==> src/rtl/frame_arbiter_pkg.sv <==
// Shared constants for the ZBT frame-buffer arbiter: requester IDs and default geometry.
package frame_arbiter_pkg;
    localparam int FRAME_WORDS = 153600;
    localparam int LATENCY     = 2;

    typedef enum logic [1:0] {
        REQ_NONE = 2'd0,
        REQ_VGA  = 2'd1,
        REQ_NTSC = 2'd2,
        REQ_PROJ = 2'd3
    } req_id_t;
endpackage

==> src/rtl/frame_arbiter_zbt_pipe.sv <==
// Fixed-latency shadow of the ZBT pipeline: carries {valid, requester, write data}
// so write data and read-return steering line up with the SRAM.
module zbt_pipe #(
    parameter int LATENCY   = 2,
    parameter int MEM_WIDTH = 36
) (
    input  logic                       clock,
    input  logic                       reset_b,
    input  logic                       in_valid,
    input  frame_arbiter_pkg::req_id_t in_id,
    input  logic [MEM_WIDTH-1:0]       in_data,
    output logic                       out_valid,
    output frame_arbiter_pkg::req_id_t out_id,
    output logic [MEM_WIDTH-1:0]       out_data
);
    import frame_arbiter_pkg::*;

    logic [LATENCY-1:0]                vld_pipe;
    logic [LATENCY-1:0][1:0]           id_pipe;
    logic [LATENCY-1:0][MEM_WIDTH-1:0] dat_pipe;

    always_ff @(posedge clock or negedge reset_b) begin
        if (!reset_b) begin
            vld_pipe <= '0;
            id_pipe  <= '0;
            dat_pipe <= '0;
        end else begin
            vld_pipe[0] <= in_valid;
            id_pipe[0]  <= in_id;
            dat_pipe[0] <= in_data;
            for (int i = 1; i < LATENCY; i++) begin
                vld_pipe[i] <= vld_pipe[i-1];
                id_pipe[i]  <= id_pipe[i-1];
                dat_pipe[i] <= dat_pipe[i-1];
            end
        end
    end

    assign out_valid = vld_pipe[LATENCY-1];
    assign out_id    = req_id_t'(id_pipe[LATENCY-1]);
    assign out_data  = dat_pipe[LATENCY-1];
endmodule

==> src/rtl/frame_arbiter.sv <==
// Arbitrates the double-buffered ZBT frame buffer between the VGA reader and two writers.
// VGA wins outright; writers alternate; one outstanding transaction per requester.
module frame_arbiter #(
    parameter int MEM_WIDTH   = 36,
    parameter int ADDR_WIDTH  = 18,
    parameter int FRAME_WORDS = frame_arbiter_pkg::FRAME_WORDS,
    parameter int LATENCY     = frame_arbiter_pkg::LATENCY
) (
    input  logic                  clock,
    input  logic                  reset_b,
    input  logic                  frame_flag,
    input  logic                  vga_flag,
    output logic [MEM_WIDTH-1:0]  vga_pixel,
    output logic                  done_vga,
    input  logic                  ntsc_flag,
    input  logic [ADDR_WIDTH-1:0] ntsc_addr,
    input  logic [MEM_WIDTH-1:0]  ntsc_pixel,
    output logic                  done_ntsc,
    input  logic                  proj_flag,
    input  logic [ADDR_WIDTH-1:0] proj_addr,
    input  logic [MEM_WIDTH-1:0]  proj_pixel,
    output logic                  done_proj,
    output logic [ADDR_WIDTH:0]   mem_addr,
    output logic                  mem_we,
    output logic [MEM_WIDTH-1:0]  mem_din,
    input  logic [MEM_WIDTH-1:0]  mem_dout
);
    import frame_arbiter_pkg::*;

    localparam logic [ADDR_WIDTH-1:0] LAST_WORD = ADDR_WIDTH'(FRAME_WORDS - 1);

    logic                  display_sel, frame_flag_d, rr_proj;
    logic                  vga_pend, ntsc_pend, proj_pend;
    logic                  vga_ok, ntsc_ok, proj_ok;
    logic [ADDR_WIDTH-1:0] vga_cnt, wr_addr;
    logic [MEM_WIDTH-1:0]  wr_data, pipe_data;
    logic                  ret_valid;
    req_id_t               gnt, ret_id;

    assign vga_ok  = vga_flag  & ~vga_pend  & ~frame_flag;
    assign ntsc_ok = ntsc_flag & ~ntsc_pend & ~frame_flag;
    assign proj_ok = proj_flag & ~proj_pend & ~frame_flag;

    always_comb begin
        gnt = REQ_NONE;
        if (vga_ok)                gnt = REQ_VGA;
        else if (ntsc_ok && proj_ok) gnt = rr_proj ? REQ_PROJ : REQ_NTSC;
        else if (ntsc_ok)          gnt = REQ_NTSC;
        else if (proj_ok)          gnt = REQ_PROJ;
    end

    assign wr_addr   = (gnt == REQ_PROJ) ? proj_addr  : ntsc_addr;
    assign wr_data   = (gnt == REQ_PROJ) ? proj_pixel : ntsc_pixel;
    assign pipe_data = (gnt == REQ_NTSC || gnt == REQ_PROJ) ? wr_data : '0;

    zbt_pipe #(.LATENCY(LATENCY), .MEM_WIDTH(MEM_WIDTH)) u_pipe (
        .clock     (clock),
        .reset_b   (reset_b),
        .in_valid  (gnt != REQ_NONE),
        .in_id     (gnt),
        .in_data   (pipe_data),
        .out_valid (ret_valid),
        .out_id    (ret_id),
        .out_data  (mem_din)
    );

    always_ff @(posedge clock or negedge reset_b) begin
        if (!reset_b) begin
            display_sel  <= 1'b0;
            frame_flag_d <= 1'b0;
            rr_proj      <= 1'b0;
            vga_pend     <= 1'b0;
            ntsc_pend    <= 1'b0;
            proj_pend    <= 1'b0;
            vga_cnt      <= '0;
            mem_addr     <= '0;
            mem_we       <= 1'b0;
            done_ntsc    <= 1'b0;
            done_proj    <= 1'b0;
            done_vga     <= 1'b0;
            vga_pixel    <= '0;
        end else begin
            frame_flag_d <= frame_flag;
            mem_we       <= 1'b0;
            done_ntsc    <= 1'b0;
            done_proj    <= 1'b0;
            done_vga     <= 1'b0;

            // A requester stays blocked until its done pulse has been seen.
            if (done_vga)  vga_pend  <= 1'b0;
            if (done_ntsc) ntsc_pend <= 1'b0;
            if (done_proj) proj_pend <= 1'b0;

            if (frame_flag && !frame_flag_d) begin
                display_sel <= ~display_sel;
                vga_cnt     <= '0;
            end

            case (gnt)
                REQ_VGA: begin
                    mem_addr <= {display_sel, vga_cnt};
                    vga_cnt  <= (vga_cnt == LAST_WORD) ? '0 : vga_cnt + 1'b1;
                    vga_pend <= 1'b1;
                end
                REQ_NTSC, REQ_PROJ: begin
                    // Out-of-range writes are acknowledged but never reach the SRAM.
                    mem_addr <= {~display_sel, wr_addr};
                    mem_we   <= (wr_addr <= LAST_WORD);
                    if (gnt == REQ_NTSC) begin
                        done_ntsc <= 1'b1;
                        ntsc_pend <= 1'b1;
                        rr_proj   <= 1'b1;
                    end else begin
                        done_proj <= 1'b1;
                        proj_pend <= 1'b1;
                        rr_proj   <= 1'b0;
                    end
                end
                default: ;
            endcase

            if (ret_valid && ret_id == REQ_VGA) begin
                vga_pixel <= mem_dout;
                done_vga  <= 1'b1;
            end
        end
    end
endmodule

==> config.mk <==
export PLATFORM = ihp-sg13g2
export DESIGN_NAME = frame_arbiter
export DESIGN_NICKNAME = d
export VERILOG_FILES = /design/src/rtl/frame_arbiter_pkg.sv /design/src/rtl/frame_arbiter_zbt_pipe.sv /design/src/rtl/frame_arbiter.sv
export SDC_FILE = /design/constraint.sdc
export NUM_CORES = 1
export LEC_CHECK = 0
export ABC_CLOCK_PERIOD_IN_PS = 2610
export BUFFER_PORTS_ARGS = -buffer_cell sg13g2_buf_1
export CAP_MARGIN = 20
export CORE_AREA = 17 17 124 233
export CTS_BUF_LIST = sg13g2_buf_4 sg13g2_buf_8
export CTS_CLUSTER_DIAMETER = 200
export CTS_CLUSTER_SIZE = 8
export DETAILED_ROUTE_END_ITERATION = 10
export DIE_AREA = 0 0 141 250
export MAX_ROUTING_LAYER = Metal4
export PLACE_DENSITY_LB_ADDON = 0.05
export SLEW_MARGIN = 5
export SYNTH_ARGS = -nofsm -noshare
export SYNTH_HDL_FRONTEND = slang
export SYNTH_SLANG_ARGS = --single-unit
==> constraint.sdc <==
create_clock -name clock -period 2.61 [get_ports clock]
set_clock_uncertainty 0.15 [all_clocks]
set_input_delay 0.1305 -clock clock [delete_from_list [all_inputs] [get_ports clock]]
set_output_delay 0.1305 -clock clock [all_outputs]
set_load 0.05 [all_outputs]
## After elaboration in Yosys (flattened, before gate mapping)

Index checks and enable logic that the tools add are counted.

| word-level totals | value |
|---|---|
| word-level logic and storage cells | 72 |
| memories | 0 |
| RAM bits | 0 |
| memory bits (read-only) | 0 |
| flip-flop bits (word level) | 161 |
| bits in latches | 0 |

| cells by class | value |
|---|---|
| multiplexer cells | 26 |
| shift operators | 0 |
| equality and inequality tests | 5 |
| add/subtract/negate cells | 1 |
| multiply operators | 0 |
| bitwise operators | 11 |
| reductions and logical operators | 10 |
| order comparisons | 1 |
| div/mod/pow operators | 0 |

Operators by type and width:

| operator | number |
|---|---|
| $mux 18 | 4 |
| $mux 36 | 2 |
| $pmux 19 s2 | 1 |
| $add 18x1->18 const B | 1 |
| $eq 18x18->1 const B | 1 |
| $le 18x18->1 const B | 1 |
| $mux 1 | 15 |
| $mux 2 | 4 |
| $reduce_bool 2->1 | 4 |
| $and 1x1->1 | 6 |
| $not 1->1 | 5 |
| $eq 2x1->1 const B | 2 |
| $eq 2x2->1 const B | 2 |
| $logic_and 1x1->1 | 3 |
| $reduce_or 2->1 | 1 |
| $logic_not 1->1 | 1 |
| $logic_or 1x1->1 | 1 |

## Logic depth before layout (Yosys ltp)

Gate-level depths: netlist of run 1.

| logic depth | value |
|---|---|
| depth in word-level cells | 11 |
| mapped depth | 8 |

## Cells and area by module

Synthesis of run 1 repeated with hierarchy kept, for this count alone.

| second synthesis, totals | value |
|---|---|
| cell total of the unflattened synthesis | 596 |
| area, all modules | 12188.8 um^2 |

Modules (own cells, without submodules):

| module | cells each | area an instance (um^2) | instances |
|---|---|---|---|
| frame_arbiter | 480 | 8091.9 | 1 |
| zbt_pipe | 116 | 4096.9 | 1 |

## Worst setup path after synthesis of run 1

No wires, ideal clock.

| timing path | value |
|---|---|
| kind | reg-to-reg |
| start | reg vga_cnt[6] |
| end | reg vga_cnt[16] |
| cell stages (with the launch flop) | 6 |
| arrival | 0.988 ns |
| setup time | 0.127 ns |
| slack | 1.344 ns |
| path buffers | 0 |
| period minus slack after synthesis | 1.266 ns |
| cells stage by stage | dfrbpq_1 -> nand4_1 -> nor4_2 -> nand3_1 -> xor2_1 -> o21ai_1 |

| on the way | value |
|---|---|
| longest elaborated chain between the ends | 3 |
| elaborated cells between the ends (all ways) | 4 |
| those cells by class | add/sub (1); eq/ne (1); mux (2) |

RTL lines:

| item | RTL line | source |
|---|---|---|
| start, declared | frame_arbiter.sv:35 | `logic [ADDR_WIDTH-1:0] vga_cnt, wr_addr;` |
| start signal, assigned | frame_arbiter.sv:102 | `vga_cnt <= (vga_cnt == LAST_WORD) ? '0 : vga_cnt + 1'b1;` |
| $add 18x1->18 / $eq 18x18->1 (equally long branches) | frame_arbiter.sv:102 |  |
| $mux 18 (*) | frame_arbiter.sv:102 |  |
| $mux 18 (*) | frame_arbiter.sv:99 | `case (gnt)` |

Every way passes the cells marked *; elsewhere a longest branch is shown, timed or not.
A chain may end at the register's enable or synchronous reset.

## Worst setup path in the final report of run 1

| timing path | value |
|---|---|
| start | reg vga_pend |
| end | reg u_pipe.dat_pipe[6] (netlist bit) |

| on the way | value |
|---|---|
| longest elaborated chain between the ends | 7 |
| elaborated cells between the ends (all ways) | 9 |
| those cells by class | eq/ne (2); mux (3); bitwise (3); reduce/logical (1) |

RTL lines:

| item | RTL line | source |
|---|---|---|
| start, declared | frame_arbiter.sv:33 | `logic vga_pend, ntsc_pend, proj_pend;` |
| start signal, assigned | frame_arbiter.sv:72 | `vga_pend <= 1'b0;` |
| start signal, assigned | frame_arbiter.sv:90 | `if (done_vga) vga_pend <= 1'b0;` |
| start signal, assigned | frame_arbiter.sv:103 | `vga_pend <= 1'b1;` |
| $not 1->1 (*) | frame_arbiter.sv:40 | `assign vga_ok = vga_flag & ~vga_pend & ~frame_flag;` |
| $and 1x1->1 (*) (2 in a row) | frame_arbiter.sv:40 |  |
| $mux 2 (*) | frame_arbiter.sv:46 | `if (vga_ok) gnt = REQ_VGA;` |
| $eq 2x2->1, on equally long branches | frame_arbiter.sv:53, frame_arbiter.sv:54 |  |
| $mux 36 / $logic_or 1x1->1 (equally long branches) | frame_arbiter.sv:53, frame_arbiter.sv:54 |  |
| $mux 36 (*) | frame_arbiter.sv:54 | `assign pipe_data = (gnt == REQ_NTSC \|\| gnt == REQ_PROJ) ? wr_data : '0;` |
| via pipe_data[6] | frame_arbiter.sv:36 | `logic [MEM_WIDTH-1:0] wr_data, pipe_data;` |
| end signal, assigned by index | frame_arbiter_zbt_pipe.sv:34 | `dat_pipe[i] <= dat_pipe[i-1];` |
| end, declared | frame_arbiter_zbt_pipe.sv:20 | `logic [LATENCY-1:0][MEM_WIDTH-1:0] dat_pipe;` |

Mark *: on every way through the listed nets, which the timed path passes. The rest lies on a longest branch.

==> results of run 1 <==
## worst max path at each step
stage | cells after the start | end | slack, ns
finish | 9 | u_pipe.dat_pipe[6] | 0.42
global route | 9 | u_pipe.dat_pipe[6] | 0.28
CTS | 9 | u_pipe.dat_pipe[10] | 0.45
detailed placement | 8 | u_pipe.dat_pipe[13] | 0.84
global placement | 8 | u_pipe.dat_pipe[12] | 0.92
floorplan | 5 | vga_cnt[16] | 1.34
## power by group
group | switching [W] | internal, W | total [W]
sequential | 0.000196 | 0.00422 | 0.00441
clock | 0.000741 | 0.00137 | 0.00212
combinational | 0.00145 | 0.000773 | 0.00223
## flip-flops by register name, indices dropped and copies added (netlist names), 2 cells and up
| register | flops |
|---|---|
| u_pipe.out_data | 36 |
| u_pipe.out_id | 2 |
| vga_cnt | 18 |
| u_pipe.id_pipe | 2 |
| vga_pixel | 36 |
| mem_addr | 19 |
| u_pipe.dat_pipe | 36 |
| u_pipe.vld_pipe | 2 |
## worst register-to-register path, stage by stage, from the launching register on
cell           delay [ns]
dfrbpq_1             0.19
nand2b_1             0.25
buf_2                0.19
nand2_1              0.13
buf_1                0.19
buf_1                0.17
buf_1                0.15
buf_1                0.18
a21oi_1              0.08
dlygate4sd3_1        0.40
## cell families (layout without fill, tap and decap cells)
logic type / count (synthesis) / in the layout
simple gates: 183 / 183
flops: 161 / 161
compound gates: 139 / 139
buf+inv: 87 / 513
mux: 38 / 38
xor+xnor: 3 / 3
## timing repair
item                                    CTS  global route
setup buffers                             0             0
endpoints found under the setup margin    0             0
endpoints found under the hold margin    89             0
hold buffers                            141             0
## Yosys cell counts (3+ instances only)
library cell,instances,area share
nand3_1,17,0.013
mux2_1,37,0.055
nor2_2,3,0.0027
buf_2,13,0.0096
a21oi_2,3,0.0036
nor3_1,3,0.0022
a22oi_1,4,0.0035
and3_1,3,0.0031
nand2b_1,12,0.0089
a221oi_1,11,0.013
dfrbpq_1,161,0.64
and2_1,11,0.0082
nor2_1,18,0.011
a21o_1,9,0.0093
buf_4,3,0.0036
nand4_1,5,0.0044
or2_1,3,0.0022
nand2_1,94,0.056
o21ai_1,53,0.039
buf_1,58,0.034
a21oi_1,59,0.044
and4_1,6,0.0071
inv_1,10,0.0044
## per-layer routing
metal | part of all wire | vias up
Metal4 | 0.046 | 0
Metal3 | 0.42 | 213
Metal2 | 0.54 | 2853
Metal1 | - | 3042
Metal5 | 0 | -
## metrics by stage
step	area (um^2)	utilization	hold slack, ns
6_report	17300	0.769	0.0242
4_1_cts	17300	0.769	0.00473
3_5_place_dp	13900	0.615	0.0342
2_1_floorplan	12200	-	0.0127
5_1_grt	17300	0.769	0.0205
3_3_place_gp	13900	0.615	0.0337
## cell type report
class / count / share of cell area
Clock buffer: 49 / 0.0667
Clock inverter: 1 / 0.000314
Inverter: 11 / 0.00356
Multi-Input combinational cell: 363 / 0.211
Sequential cell: 161 / 0.455
Timing Repair Buffer: 452 / 0.263
## cell usage in the layout (no fill, tap or decap), drive strengths merged
master,instances
buf,360
xnor2,1
and2,11
mux2,38
nand3,17
inv,12
and4,6
dlygate4sd3,141
a21o,9
nand2b,12
xor2,2
a21oi,62
nor2b,2
a221oi,11
nand4,5
nand2,94
o21ai,53
nor3,5
and3,3
a22oi,4
dfrbpq,161
nor2,21
nand3b,1
nor4,3
or2,3
==> results.toml, run 1 <==
[run_status]
status = "finished, violations left"
violations = "max-fanout violations"

[grt]
grt.overflow.total = 0
grt_max_degree = 17
grt_pass1_wl_um = 47600
grt_pass1_vias = 6384
metal3_usage = 0.167
metal4_usage = 0.00933
antenna_found_initial = 0
grtUsageTotal = 0.167
metal2_usage = 0.323
busiest_layer = "Metal2"

[synth]
synth_ff_type = "dfrbpq_1"
ys_types = 34
synthMuxAreaShare = 0.0565
syn_area_mm2 = 0.0122
yosys.area_share.xor_xnor = 0.00356
syn_avg_cell_area_um2 = 20.0
yosysWarnings = 1
synth_comb_area_leader = "simple AND/OR/NAND/NOR gates"
syn-num-nets = 761
synthSimpleGateAreaFrac = 0.127
synth_compound_area_frac = 0.112
synth.yosys.seq_area_share = 0.644
ys_ff_latch = 161
syn_inst = 611

[critical_path]
worstSetupStartpointType = "register"
reg2reg_slack_ns = 0.42
cp-end-kind = "register"
rr_endpoint = "u_pipe.dat_pipe[6]"
reg2reg_depth = 9
cp.required_ns = 2.63
cp_slowest_cell = "dlygate4sd3_1"
cp_num_buf_inv = 6
crit_start = "vga_pend"
crit_chain = "nand2b_1 -> buf_2 -> nand2_1 -> buf_1 -> buf_1 -> buf_1 -> buf_1 -> a21oi_1 -> dlygate4sd3_1"
crit_type = "register to register"
path_max_fanout = 8
crit_family = "buffers and inverters"
slowest_delay_ns = 0.40
crit_top_cell = "buf_1"
arrival_ns = 2.21
r2r_start = "vga_pend"

[flow_run]
cap_violations = 0

[clock_network]
clk_pin_slew_ns = 0.03
ctsHtreeMaxLevel = 5
clockRootBuffer = "buf_8"
ctsResizeCount = 0
clock_latency_ns = 0.30
cts.sinks = 161
cts_inserted_buffers = 49
cts_tree = "built"
ctsLongestPathBuffers = 3

[timing]
rsz0062_at_grt = "false"
fanout_violations = 1
setup_viol = 0
fin_ws_ns = 0.419
worst_pin_slew_ns = 0.444
slew_headroom = 0.823
finalHoldViolCount = 0
max_freq_mhz = 456
slew_violations = 0
setup_tns_ns = 0
period_share = 0.839
finalCriticalPeriod_ns = 2.19

[placed_design]
place.gp.congestion = 0.746
port_buffers = 244
hpwl_um = 21900
dp.cells = 846
place_ws_ns = 0.836

[die]
tap_cells = 0
die-area_mm2 = 0.0353
core_mm2 = 0.0226
die_h_um = 250
pin_count = 245
chipWidth_um = 141
initial_core_util = 0.543
rows = 56

[power_and_ir_drop]
power.leakage_nw = 483
totalPowerFinal_w = 0.00876
peakVddDrop_uv = 6210
power.density_mw_per_mm2 = 505

[cells_and_area]
stdcell_count = 1037
fill_cells = 868
num_antenna_cells = 0
synthToLayoutAreaGrowth_pct = 41.6
drive_gt1_frac = 0.0608
multi_input_area_mm2 = 0.00367
register_area_mm2 = 0.00789
nNetsFinal = 1188

[routing]
drc = 0
drt-metal2-wl_um = 16800
drt_iter0_drc = 333
drtAntennaViolNets = 0
drt-total-wl_um = 31200
drt_pre_antenna_iters = 4
wl_metal4_um = 1440
dr_wl_metal3_um = 13000
wl_per_cell_um = 30.1
vias = 6108
via_per_inst = 5.89

[hold_path]
min_path_type = "input pin to asynchronous set/reset pin"
Note: power is estimated with default switching activity, not from simulation.
==> inputs of run 2 (changes only) <==
--- a/config.mk
+++ b/config.mk
@@ -5,15 +5,15 @@
 export SDC_FILE = /design/constraint.sdc
 export NUM_CORES = 1
 export LEC_CHECK = 0
-export ABC_CLOCK_PERIOD_IN_PS = 2610
+export ABC_CLOCK_PERIOD_IN_PS = 1800
 export BUFFER_PORTS_ARGS = -buffer_cell sg13g2_buf_1
 export CAP_MARGIN = 20
-export CORE_AREA = 17 17 124 233
+export CORE_AREA = 17 17 133 250
 export CTS_BUF_LIST = sg13g2_buf_4 sg13g2_buf_8
 export CTS_CLUSTER_DIAMETER = 200
 export CTS_CLUSTER_SIZE = 8
 export DETAILED_ROUTE_END_ITERATION = 10
-export DIE_AREA = 0 0 141 250
+export DIE_AREA = 0 0 150 267
 export MAX_ROUTING_LAYER = Metal4
 export PLACE_DENSITY_LB_ADDON = 0.05
 export SLEW_MARGIN = 5
==> constraint.sdc (replaced) <==
create_clock -name clock -period 1.8 [get_ports clock]
set_clock_uncertainty 0.15 [all_clocks]
set_input_delay 0.09 -clock clock [delete_from_list [all_inputs] [get_ports clock]]
set_output_delay 0.09 -clock clock [all_outputs]
set_load 0.05 [all_outputs]
==> results.toml, run 2 (same netlist as run 1, synthesis figures left out) <==
[clock_network]
cts.sinks = 161
cts_tree = "built"
ctsHtreeMaxLevel = 5
cts_inserted_buffers = 49
ctsLongestPathBuffers = 3
clock_latency_ns = 0.30
clk_pin_slew_ns = 0.03
clockRootBuffer = "buf_8"

[die]
rows = 61
die_h_um = 267
die-area_mm2 = 0.0401
tap_cells = 0
pin_count = 245
chipWidth_um = 150
initial_core_util = 0.459
core_mm2 = 0.0267

[critical_path]
cp-end-kind = "register"
path_max_fanout = 8
cp.required_ns = 1.83
worstSetupStartpointType = "input pin"
arrival_ns = 1.75
crit_type = "input pin to register"
reg2reg_slack_ns = 0.11

[timing]
finalCriticalPeriod_ns = 1.71
setup_tns_ns = 0
slew_headroom = 0.834
slew_violations = 0
setup_viol = 0
fanout_violations = 1
worst_pin_slew_ns = 0.415
max_freq_mhz = 584
finalHoldViolCount = 0
period_share = 0.951

[cells_and_area]
multi_input_area_mm2 = 0.00370
final_cell_mix = "buf_1, dfrbpq_1, dlygate4sd3_1"
final_common_cell = "buf_1"
synthToLayoutAreaGrowth_pct = 44.9
fill_cells = 1210
drive_gt1_frac = 0.0788
nNetsFinal = 1217
fin_area_mm2 = 0.0177
num_antenna_cells = 0
register_area_mm2 = 0.00789

[routing]
drt_pre_antenna_iters = 5
drt_iter0_drc = 310
drt-total-wl_um = 31100
wl_per_cell_um = 29.2
drtAntennaViolNets = 0
drc = 0
vias = 6079
via_per_inst = 5.70

[power_and_ir_drop]
peakVddDrop_uv = 10200
power.density_mw_per_mm2 = 713
power.leakage_nw = 713

[grt]
grt_pass1_wl_um = 46300
antenna_found_initial = 0
grtUsageTotal = 0.141
grt_max_degree = 17
grt_pass1_vias = 6234
grt.overflow.total = 0

[flow_run]
cap_violations = 0

[placed_design]
postPlaceCellArea_mm2 = 0.0140
hpwl_um = 22900
place.gp.congestion = 0.748
port_buffers = 244

[run_status]
status = "finished, violations left"
violations = "max-fanout violations"

[hold_path]
min_path_type = "input pin to register"
## run 2: critical path: stages
cell	delay, ns
dlygate4sd3_1	0.36
buf_1	0.12
buf_2	0.16
nor2_2	0.10
buf_2	0.16
buf_1	0.19
nand2_1	0.13
nand4_1	0.07
dlygate4sd3_1	0.37
## run 2: path summary, 6_finish.rpt
check / from / endpoint / depth (start not counted)
hold reg to reg: u_pipe.dat_pipe[22] / u_pipe.out_data[22] / 0
setup / recovery: frame_flag / mem_addr[0] / 9
hold / removal: proj_addr[17] / mem_addr[17] / 4
max in group asynchronous: reset_b / vga_cnt[11] / 5
setup reg to reg: proj_pend / u_pipe.dat_pipe[2] / 9
min in group asynchronous: reset_b / u_pipe.out_id[1] / 2
## run 2: per-stage QoR
stage	setup slack, ns	instances	hold slack, ns	power (W)	utilization
final	0.0886	1066	0.0339	0.0126	0.665
after global placement	0.339	860	0.0338	0.00918	0.526
after CTS	0.0114	1056	0.00785	0.0126	0.659
after floorplan	0.534	611	-0.0278	0.00838	-
after detailed placement	0.294	860	0.0342	0.00922	0.526
after global routing	-0.00125	1066	0.0313	0.0131	0.665
## run 2: final cells by class
type / count / area share
multi-input combinational: 363 / 0.208
inverter: 11 / 0.00348
clock buffer: 49 / 0.0652
clock inverter: 1 / 0.000307
sequential: 161 / 0.445
timing repair buffer: 481 / 0.278
## run 2: power breakdown
| part | switching [W] | internal [W] | total (W) |
|---|---|---|---|
| sequential | 0.000266 | 0.00611 | 0.00638 |
| clock | 0.00106 | 0.00199 | 0.00305 |
| combinational | 0.00209 | 0.00113 | 0.00322 |
## run 2: per-layer routing
| layer | track usage | routed length, um | vias to the layer above |
|---|---|---|---|
| Metal2 | 0.271 | 17400 | 2799 |
| Metal3 | 0.146 | 12700 | 170 |
| Metal5 | - | 0 | - |
| Metal4 | 0.00315 | 1040 | 0 |
| Metal1 | - | - | 3110 |
## run 2: timing repair
| action | 4_1_cts | 5_1_grt |
|---|---|---|
| hold buffers | 146 | 0 |
| gates resized for setup | 0 | 13 |
| setup endpoints to repair | 0 | 18 |
| setup buffers | 0 | 10 |
| endpoints found under the hold margin | 93 | 0 |
==> inputs of run 3 (changes only) <==
--- a/config.mk
+++ b/config.mk
@@ -8,15 +8,15 @@
 export ABC_CLOCK_PERIOD_IN_PS = 1800
 export BUFFER_PORTS_ARGS = -buffer_cell sg13g2_buf_1
 export CAP_MARGIN = 20
-export CORE_AREA = 17 17 133 250
-export CTS_BUF_LIST = sg13g2_buf_4 sg13g2_buf_8
+export CORE_AREA = 17 17 134 252
 export CTS_CLUSTER_DIAMETER = 200
 export CTS_CLUSTER_SIZE = 8
 export DETAILED_ROUTE_END_ITERATION = 10
-export DIE_AREA = 0 0 150 267
+export DIE_AREA = 0 0 151 269
 export MAX_ROUTING_LAYER = Metal4
 export PLACE_DENSITY_LB_ADDON = 0.05
 export SLEW_MARGIN = 5
 export SYNTH_ARGS = -nofsm -noshare
 export SYNTH_HDL_FRONTEND = slang
 export SYNTH_SLANG_ARGS = --single-unit
+export TNS_END_PERCENT = 1
==> results.toml, run 3 (same netlist as run 1, synthesis figures left out) <==
[critical_path]
crit_start = "ntsc_pend"
worstSetupStartpointType = "register"
cp-end-kind = "register"
path_max_fanout = 8
r2r_start = "ntsc_pend"
crit_type = "register to register"
cp.required_ns = 1.89
arrival_ns = 1.84

[routing]
drt_iter0_drc = 325
via_per_inst = 5.72
drt-total-wl_um = 30900
wl_per_cell_um = 29.0
drc = 0
drtAntennaViolNets = 0
vias = 6102
drt_pre_antenna_iters = 4

[cells_and_area]
num_antenna_cells = 0
fill_cells = 1217
fin_util = 0.670
final_common_cell = "buf_1"
drive_gt1_frac = 0.0694
register_area_mm2 = 0.00789
nNetsFinal = 1217
multi_input_area_mm2 = 0.00368
final_cell_mix = "buf_1, dfrbpq_1, dlygate4sd3_1"
synthToLayoutAreaGrowth_pct = 47.2

[hold_path]
min_path_type = "input pin to register"
worst_hold_startpoint = "ntsc_flag"

[flow_run]
cap_violations = 0

[die]
initial_core_util = 0.455
die-area_mm2 = 0.0406
core_mm2 = 0.0269
tap_cells = 0
pin_count = 245
chipWidth_um = 151
rows = 61
die_h_um = 269

[clock_network]
ctsLongestPathBuffers = 3
cts.sinks = 161
cts_tree = "built"
ctsHtreeMaxLevel = 5
clk_pin_slew_ns = 0.03
clockRootBuffer = "buf_8"
clock_latency_ns = 0.36
cts_inserted_buffers = 49

[run_status]
status = "finished, violations left"
violations = "max-fanout violations"

[timing]
fanout_violations = 1
worst_pin_slew_ns = 0.388
finalCriticalPeriod_ns = 1.75
slew_headroom = 0.845
setup_tns_ns = 0
finalHoldViolCount = 0
period_share = 0.970
slew_violations = 0
rsz0062_at_grt = "true"
setup_viol = 0
whs_ns = 0.0297
max_freq_mhz = 572

[grt]
grt_max_degree = 17
grt_pass1_vias = 6436
grt.overflow.total = 0
grtUsageTotal = 0.139
grt_pass1_wl_um = 46300
antenna_found_initial = 0

[placed_design]
port_buffers = 244
hpwl_um = 22500
place.gp.congestion = 0.728

[power_and_ir_drop]
peakVddDrop_uv = 17900
power.leakage_nw = 718
power.density_mw_per_mm2 = 739
totalPowerFinal_w = 0.0133
## run 3: final timing paths
check                      slack (ns)                   to  cells past startpoint
min                              0.03         mem_addr[12]                      5
max                              0.05  u_pipe.dat_pipe[28]                      8
min reg2reg                      0.03   u_pipe.out_data[5]                      0
max reg2reg                      0.05  u_pipe.dat_pipe[28]                      8
min in group asynchronous        0.08   u_pipe.out_data[8]                      2
max in group asynchronous        0.92  u_pipe.dat_pipe[35]                      5
## run 3: what timing repair did
action,4_1_cts,5_1_grt
hold endpoints to repair,95,1
setup buffers,0,2
hold buffers,148,1
setup endpoints to repair,0,23
resized for setup,0,5
## run 3: critical path: stages, from the launching register on
cell and delay (ns):
dfrbpq_1 0.17, nand2b_1 0.16, a21oi_2 0.13, nand2_1 0.10, buf_1 0.13, buf_1 0.13
buf_1 0.16, a21oi_1 0.10, dlygate4sd3_1 0.39
## run 3: metal layers
| layer | vias to the layer above | wire length, um | track usage |
|---|---|---|---|
| Metal1 | 3103 | - | - |
| Metal2 | 2823 | 16200 | 0.263 |
| Metal3 | 176 | 13000 | 0.147 |
| Metal5 | - | 0 | - |
| Metal4 | 0 | 1620 | 0.00420 |
## run 3: layout make-up
cell class              instances  share of cell area
repair buffers                481               0.271
flip-flops and latches        161               0.438
clock inverters                 1            0.000302
multi-input cells             363               0.204
clock buffers                  49              0.0835
inverters                      11             0.00342
## run 3: where the power goes
part	internal, W	switching (W)	total [W]
registers	0.00611	0.000259	0.00637
clock network	0.00263	0.00117	0.00381
logic	0.00106	0.00207	0.00313
## run 3: stage by stage
step	setup slack [ns]	cell area [um^2]	std cells
6_report	0.0531	18000	1066
5_1_grt	-0.0698	18000	1066
4_1_cts	0.0215	18000	1063
3_5_place_dp	0.279	14000	865
3_3_place_gp	0.330	14000	863
2_1_floorplan	0.534	12200	611
